### config.mk
export PLATFORM = asap7
export DESIGN_NAME = rgb_yuv_encoder
export DESIGN_NICKNAME = d
export VERILOG_FILES = /design/src/rtl/rgb_yuv_encoder.sv
export SDC_FILE = /design/constraint.sdc
export NUM_CORES = 2
export LEC_CHECK = 0
export ABC_AREA = 1
export CAP_MARGIN = 40
export CELL_PAD_IN_SITES_DETAIL_PLACEMENT = 1
export CELL_PAD_IN_SITES_GLOBAL_PLACEMENT = 1
export CORE_MARGIN = 1.5
export CORE_UTILIZATION = 50
export CORNER = BC
export DETAILED_ROUTE_END_ITERATION = 10
export DONT_BUFFER_PORTS = 1
export PLACE_DENSITY = 0.81
export SYNTH_ARGS = -nofsm -noshare
export SYNTH_HDL_FRONTEND = slang
export SYNTH_SLANG_ARGS = --single-unit
### constraint.sdc
# times in ps, capacitances in fF
create_clock -name Clock -period 1036 [get_ports Clock]
set_clock_uncertainty 5 [all_clocks]
set_input_delay 207.2 -clock Clock [delete_from_list [all_inputs] [get_ports Clock]]
set_output_delay 207.2 -clock Clock [all_outputs]
set_load 1 [all_outputs]
### src/rtl/rgb_yuv_encoder.sv
// rgb_yuv_encoder
//   Reads packed RGB pixels from the shared single-port SRAM and converts them
//   to BT.601 YUV in 16-bit fractional fixed point. U/V are decimated 2:1
//   horizontally. The Y, U and V segments are written back in the layout the
//   milestone-1 decoder consumes. Each quad of 4 pixels takes a fixed 13 cycles:
//   6 reads, 2 drain cycles, 1 calc cycle and 4 writes.
//
//   Optional macro ENC_UV_AVG_EN: the pair U/V sample is the rounded average
//   of the even and odd pixel. When the macro is undefined, the even pixel's
//   sample is kept.
//
// Ports
//   Clock           system clock
//   Resetn          asynchronous active-low reset
//   Enc_Enable      level start request, held by the top FSM until Enc_Stop
//   SRAM_read_data  read data, valid 2 cycles after its address is registered
//   SRAM_address    registered SRAM address
//   SRAM_write_data registered write data
//   SRAM_we_n       registered active-low write enable
//   Enc_Stop        completion flag, held until Enc_Enable drops
module rgb_yuv_encoder #(
  parameter int          NUM_QUADS      = 19200,
  parameter logic [17:0] Y_START_ADDR   = 18'd0,
  parameter logic [17:0] U_START_ADDR   = 18'd38400,
  parameter logic [17:0] V_START_ADDR   = 18'd57600,
  parameter logic [17:0] RGB_START_ADDR = 18'd146944
) (
  input  logic        Clock,
  input  logic        Resetn,
  input  logic        Enc_Enable,
  input  logic [15:0] SRAM_read_data,
  output logic [17:0] SRAM_address,
  output logic [15:0] SRAM_write_data,
  output logic        SRAM_we_n,
  output logic        Enc_Stop
);

  typedef enum logic [3:0] {
    S_ENC_IDLE, S_RD0, S_RD1, S_RD2, S_RD3, S_RD4, S_RD5, S_RW1, S_RW2,
    S_CALC, S_WY0, S_WY1, S_WU, S_WV, S_ENC_DONE
  } state_t;

  state_t      state, state_n;
  logic [17:0] q, q_n, rgb_cnt, rgb_n;
  logic [17:0] addr_n;
  logic [15:0] wd_n;
  logic        we_n_n, stop_n;

  logic [5:0][15:0] w;        // the six RGB words of the current quad
  logic [3:0][7:0]  y;        // Y of pixels 0..3
  logic [7:0]       u_lo, u_hi, v_lo, v_hi;  // pair samples for pixels 0/1 and 2/3

  // ---------------- control ----------------
  // Outputs are registered from the next state, so the bus reflects a state
  // while the FSM is in it. A read issued in S_RD0 therefore returns data
  // that is captured at the end of S_RD2.
  always_comb begin
    state_n = state;
    q_n     = q;
    rgb_n   = rgb_cnt;
    addr_n  = SRAM_address;
    wd_n    = SRAM_write_data;
    we_n_n  = 1'b1;
    case (state)
      S_ENC_IDLE: if (Enc_Enable) state_n = S_RD0;
      S_RD0:  state_n = S_RD1;
      S_RD1:  state_n = S_RD2;
      S_RD2:  state_n = S_RD3;
      S_RD3:  state_n = S_RD4;
      S_RD4:  state_n = S_RD5;
      S_RD5:  state_n = S_RW1;
      S_RW1:  state_n = S_RW2;
      S_RW2:  state_n = S_CALC;
      S_CALC: state_n = S_WY0;
      S_WY0:  state_n = S_WY1;
      S_WY1:  state_n = S_WU;
      S_WU:   state_n = S_WV;
      S_WV: begin
        if (q == 18'(NUM_QUADS - 1)) state_n = S_ENC_DONE;
        else begin
          q_n     = q + 18'd1;
          state_n = S_RD0;
        end
      end
      S_ENC_DONE: begin
        if (!Enc_Enable) begin
          state_n = S_ENC_IDLE;
          q_n     = '0;
          rgb_n   = '0;
        end
      end
      default: state_n = S_ENC_IDLE;
    endcase

    case (state_n)
      S_RD0, S_RD1, S_RD2, S_RD3, S_RD4, S_RD5: begin
        addr_n = RGB_START_ADDR + rgb_cnt;
        rgb_n  = rgb_cnt + 18'd1;
      end
      S_WY0: begin
        addr_n = Y_START_ADDR + {q[16:0], 1'b0};
        wd_n   = {y[1], y[0]};
        we_n_n = 1'b0;
      end
      S_WY1: begin
        addr_n = Y_START_ADDR + {q[16:0], 1'b1};
        wd_n   = {y[3], y[2]};
        we_n_n = 1'b0;
      end
      S_WU: begin
        addr_n = U_START_ADDR + q;
        wd_n   = {u_hi, u_lo};
        we_n_n = 1'b0;
      end
      S_WV: begin
        addr_n = V_START_ADDR + q;
        wd_n   = {v_hi, v_lo};
        we_n_n = 1'b0;
      end
      default: ;
    endcase
    stop_n = (state_n == S_ENC_DONE);
  end

  always_ff @(posedge Clock or negedge Resetn) begin
    if (!Resetn) begin
      state           <= S_ENC_IDLE;
      q               <= '0;
      rgb_cnt         <= '0;
      SRAM_address    <= '0;
      SRAM_write_data <= '0;
      SRAM_we_n       <= 1'b1;
      Enc_Stop        <= 1'b0;
    end else begin
      state           <= state_n;
      q               <= q_n;
      rgb_cnt         <= rgb_n;
      SRAM_address    <= addr_n;
      SRAM_write_data <= wd_n;
      SRAM_we_n       <= we_n_n;
      Enc_Stop        <= stop_n;
    end
  end

  // ---------------- datapath ----------------
  // Pixel select: each pixel is converted the cycle after its last component
  // lands, so the one multiplier bank sees at most one pixel per cycle.
  logic [7:0]        r, g, b;
  logic signed [31:0] rs, gs, bs, acc_y, acc_u, acc_v;
  logic [7:0]        y_c, u_c, v_c;

  function automatic logic [7:0] clip8(input logic signed [31:0] acc);
    logic signed [31:0] s;
    s = acc >>> 16;
    if (s < 0)        return 8'd0;
    else if (s > 255) return 8'd255;
    else              return s[7:0];
  endfunction

  always_comb begin
    r = '0; g = '0; b = '0;
    case (state)
      S_RD4:  begin r = w[0][7:0];  g = w[0][15:8]; b = w[1][7:0];  end
      S_RD5:  begin r = w[1][15:8]; g = w[2][7:0];  b = w[2][15:8]; end
      S_RW2:  begin r = w[3][7:0];  g = w[3][15:8]; b = w[4][7:0];  end
      S_CALC: begin r = w[4][15:8]; g = w[5][7:0];  b = w[5][15:8]; end
      default: ;
    endcase
    rs    = $signed({24'd0, r});
    gs    = $signed({24'd0, g});
    bs    = $signed({24'd0, b});
    acc_y = rs * 32'sd16843 + gs * 32'sd33030 + bs * 32'sd6423 + 32'sd1081344;
    acc_u = bs * 32'sd28770 - rs * 32'sd9699 - gs * 32'sd19071 + 32'sd8421376;
    acc_v = rs * 32'sd28770 - gs * 32'sd24117 - bs * 32'sd4653 + 32'sd8421376;
    y_c   = clip8(acc_y);
    u_c   = clip8(acc_u);
    v_c   = clip8(acc_v);
  end

`ifdef ENC_UV_AVG_EN
  logic [7:0] u_e, u_o, v_e, v_o;
  logic [8:0] u_sum, v_sum;
  assign u_sum = {1'b0, u_e} + {1'b0, u_o} + 9'd1;
  assign v_sum = {1'b0, v_e} + {1'b0, v_o} + 9'd1;
`endif

  always_ff @(posedge Clock or negedge Resetn) begin
    if (!Resetn) begin
      w    <= '0;
      y    <= '0;
      u_lo <= '0; u_hi <= '0; v_lo <= '0; v_hi <= '0;
`ifdef ENC_UV_AVG_EN
      u_e <= '0; u_o <= '0; v_e <= '0; v_o <= '0;
`endif
    end else begin
      case (state)
        S_RD2: w[0] <= SRAM_read_data;
        S_RD3: w[1] <= SRAM_read_data;
        S_RD4: w[2] <= SRAM_read_data;
        S_RD5: w[3] <= SRAM_read_data;
        S_RW1: w[4] <= SRAM_read_data;
        S_RW2: w[5] <= SRAM_read_data;
        default: ;
      endcase
      case (state)
        S_RD4:  y[0] <= y_c;
        S_RD5:  y[1] <= y_c;
        S_RW2:  y[2] <= y_c;
        S_CALC: y[3] <= y_c;
        default: ;
      endcase
`ifdef ENC_UV_AVG_EN
      // Even/odd samples are held, then averaged the cycle after the odd pixel.
      case (state)
        S_RD4, S_RW2: begin u_e <= u_c; v_e <= v_c; end
        S_RD5, S_CALC: begin u_o <= u_c; v_o <= v_c; end
        S_RW1: begin u_lo <= u_sum[8:1]; v_lo <= v_sum[8:1]; end
        S_WY0: begin u_hi <= u_sum[8:1]; v_hi <= v_sum[8:1]; end
        default: ;
      endcase
`else
      // Even pixel carries the pair sample; odd-pixel U/V are dropped.
      case (state)
        S_RD4: begin u_lo <= u_c; v_lo <= v_c; end
        S_RW2: begin u_hi <= u_c; v_hi <= v_c; end
        default: ;
      endcase
`endif
    end
  end

endmodule
==> results.md <==
- WS Path Type: flop to flop
- Die W: 33.23 um
- Core area: 904.7 sq um
- Reg-to-Reg End: u_lo[6]$_DFFE_PN0P_
- HP Class: flop to flop
- Die area: 1104 sq um
- Reg2Reg Depth: 46
- Setup-failing EPs final: 0
- Final Hold Fails: 0
- Post-detail-place hpwl: 9.455 mm
- Max Root-Sink Buffers: 3
- Total congestion overflow: 0
- Leading area contributor after synthesis: DFFASRHQNx1
- Share of flip-flops with an asynchronous set or reset: 1.000
- Row Count: 111
- Mapped Cells: 3904
- Area grow syn2layout: 5.416%
- Post-synthesis cell type count: 46
- DRC viols: 0
- Vias: 33100
- Synth Cell Area: 456.8 sq um
- Synthesized area per cell: 0.1170 sq um
- Cell count of the worst hold path: 1
- GR Util All Layers: 0.1224
- Status: complete, no violations
- Share of layout cells above drive strength 1: 0.2355
- Synth top cells by count: INVx1 (746), NOR2x1 (481), XOR2x2 (344)
- Number of CTS-inserted buffers: 14
- Starting Density: 0.5050
- RePlAce Congestion: 0.6261
- Slowest Stage Delay on Critical Path: 56 ps
- Warnings, synthesis: 1
- Hold Startpoint: SRAM_address[15]$_DFFE_PN0P_
- Finished Core Util: 0.5323
- Most area-consuming cells after synthesis: DFFASRHQNx1 (20%), XOR2x2 (12%), FAx1 (9.4%), NOR2x1 (9.2%), INVx1 (7.1%)
- R2R Path Start: state[0]$_DFF_PN0_
- Top-count cell post-synth: INVx1
- DR pass1 iterations: 6
- Ant diodes: 0
- Top_reg_cell synth: DFFASRHQNx1
- Largest net degree at the start of global routing: 237
- Period utilization: 0.9696
- End of the worst hold path: SRAM_address[15]$_DFFE_PN0P_
- Slowest cell on crit path: FAx1
- Setup slack after layout: 31.51 ps
- I/O pin count: 55
- Die H: 33.23 um
- Final worst path period need: 1004 ps
- Root Buffer Master: BUFx8
- Max H-tree Level: 1
- DR WL/cell: 2.580 um
- Initial drt markers: 819
- Max_slew headroom: 0.2266
- CTS sink count: 236
- Arr. time, crit path: 1044 ps
- Critical Path End Type: flop
- Number of global-route vias before repair: 30800
- Sequential share of the synthesized area: 0.1958
- CTS tree: done
- Crit start category: flop
- Filler cells: 6680
- Vias per cell: 7.477
- First-pass GRT wire length: 17.34 mm
- Share of the synthesized area in the top cell type: 0.1958
- Maximum clock rate: 995.5 MHz
- Max Cap Viol: 0
- Worst reg2reg setup slack: 32 ps
- Reg clk slew, reported paths: 14 ps
- IO buf count: 0
- Worst skew pair latency: 66 ps
- Slew Limit Fails: 0
- Post-route ant nets: 0
- Worst-margin pin slew: 247.5 ps
- DRT Wirelength: 11.42 mm
- Req. time, crit path: 1076 ps
- CP Max Fanout: 13
- Post-place setup slack: 8.642 ps
- Flops & latches, synth: 236
- Net count reported at finish: 4371
[what timing repair did]
item	CTS	global route
setup endpoints to repair	0	22
hold buffers	0	0
setup buffers	0	35
hold endpoints to repair	0	0
gates resized for setup	0	5
[cells in the final DEF (no fill, tap or decap), types with 5 or more instances in the layout]
cell type / n
XOR2x1: 7
INVx2: 16
OAI21x1: 135
AO221x1: 35
NAND2x2: 20
AO21x1: 337
NOR3x1: 22
AND3x1: 113
BUFx16f: 12
OA211x2: 21
XOR2x2: 344
AO22x1: 8
BUFx3: 93
AND2x2: 222
DFFASRHQNx1: 236
INVx1: 746
OR4x1: 9
NAND3x1: 29
AOI22x1: 16
INVx4: 5
OR2x2: 23
NOR2x2: 21
AO32x1: 43
AOI21x1: 163
OA22x2: 7
AOI211x1: 8
OAI22x1: 21
FAx1: 211
NOR2x1: 480
TIEHIx1: 236
OA21x2: 88
MAJx2: 16
NAND2x1: 302
XNOR2x2: 69
[metrics by stage]
step | instances | instance area, sq um | TNS, ps | hold slack (ps)
after floorplan | 4139 | 467.1 | 0 | 31.88
after global placement | 4365 | 471.5 | 0 | 33.24
after detailed placement | 4367 | 472.0 | 0 | 34.08
after CTS | 4391 | 477.7 | 0 | 34.80
after global routing | 4427 | 481.6 | -8.700 | 36.07
final | 4427 | 481.6 | 0 | 34.80
[logic make-up after synthesis]
group | Yosys count | share of synthesized area
buffers and inverters | 879 | 0.09421
xor gates and xnor gates | 420 | 0.1477
DFF | 236 | 0.1958
AOI/OAI and AO/OA | 886 | 0.2090
other | 1 | 0.00009575
adders and majority gates | 227 | 0.09887
and+or+nand+nor | 1255 | 0.2543
[worst max-delay path by stage]
stage	from	depth (start not counted)	endpoint
2_1_floorplan	state[2]$_DFF_PN0_	38	v_hi[5]$_DFFE_PN0P_
3_5_place_dp	state[3]$_DFF_PN0_	45	u_hi[6]$_DFFE_PN0P_
5_1_grt	state[0]$_DFF_PN0_	46	u_lo[6]$_DFFE_PN0P_
6_report	state[0]$_DFF_PN0_	46	u_lo[6]$_DFFE_PN0P_
3_3_place_gp	state[3]$_DFF_PN0_	45	u_lo[6]$_DFFE_PN0P_
4_1_cts	state[3]$_DFF_PN0_	45	u_lo[6]$_DFFE_PN0P_
[registers in the layout, summed over array words and instances, names as in the netlist]
| register | cells |
|---|---|
| state | 4 |
| u_hi | 8 |
| Enc_Stop | 1 |
| u_lo | 8 |
| SRAM_address | 18 |
| w | 96 |
| rgb_cnt | 18 |
| v_hi | 8 |
| y | 32 |
| SRAM_write_data | 16 |
| v_lo | 8 |
| SRAM_we_n | 1 |
| q | 18 |
[area by class of cell]
type	instances	area [sq um]	share of cell area
Clock buffer	17	4.841	0.01005
Clock inverter	7	0.8894	0.001847
Inverter	767	33.99	0.07057
Multi-Input combinational cell	2788	324.6	0.6740
Sequential cell	236	89.46	0.1858
Tap cell	278	8.106	0.01683
Tie cell	236	10.32	0.02143
Timing Repair Buffer	98	9.390	0.01950
[metal layers]
| metal | global-route usage | vias up | share of wire | routed length (um) |
|---|---|---|---|---|
| M6 | 0 | 0 | 0 | 0 |
| M4 | 0.02476 | 138 | 0.11 | 1218 |
| M2 | 0.2946 | 19000 | 0.37 | 4182 |
| M7 | 0 | - | 0 | 0 |
| M5 | 0.01541 | 0 | 0.020 | 229 |
| M3 | 0.2581 | 1953 | 0.51 | 5792 |
| M1 | - | 12010 | - | - |
[worst max-delay path, delay by kind of cell, from the launching register on]
kind | cells | cell delay, ps
compound gates | 10 | 129
flops | 1 | 50
xor+xnor | 4 | 117
buf+inv | 12 | 191
fa+ha+maj | 7 | 259
simple gates | 13 | 219
Power is not shown: default switching activity piles up to over one toggle a cycle in this logic, so the estimate is an artifact.
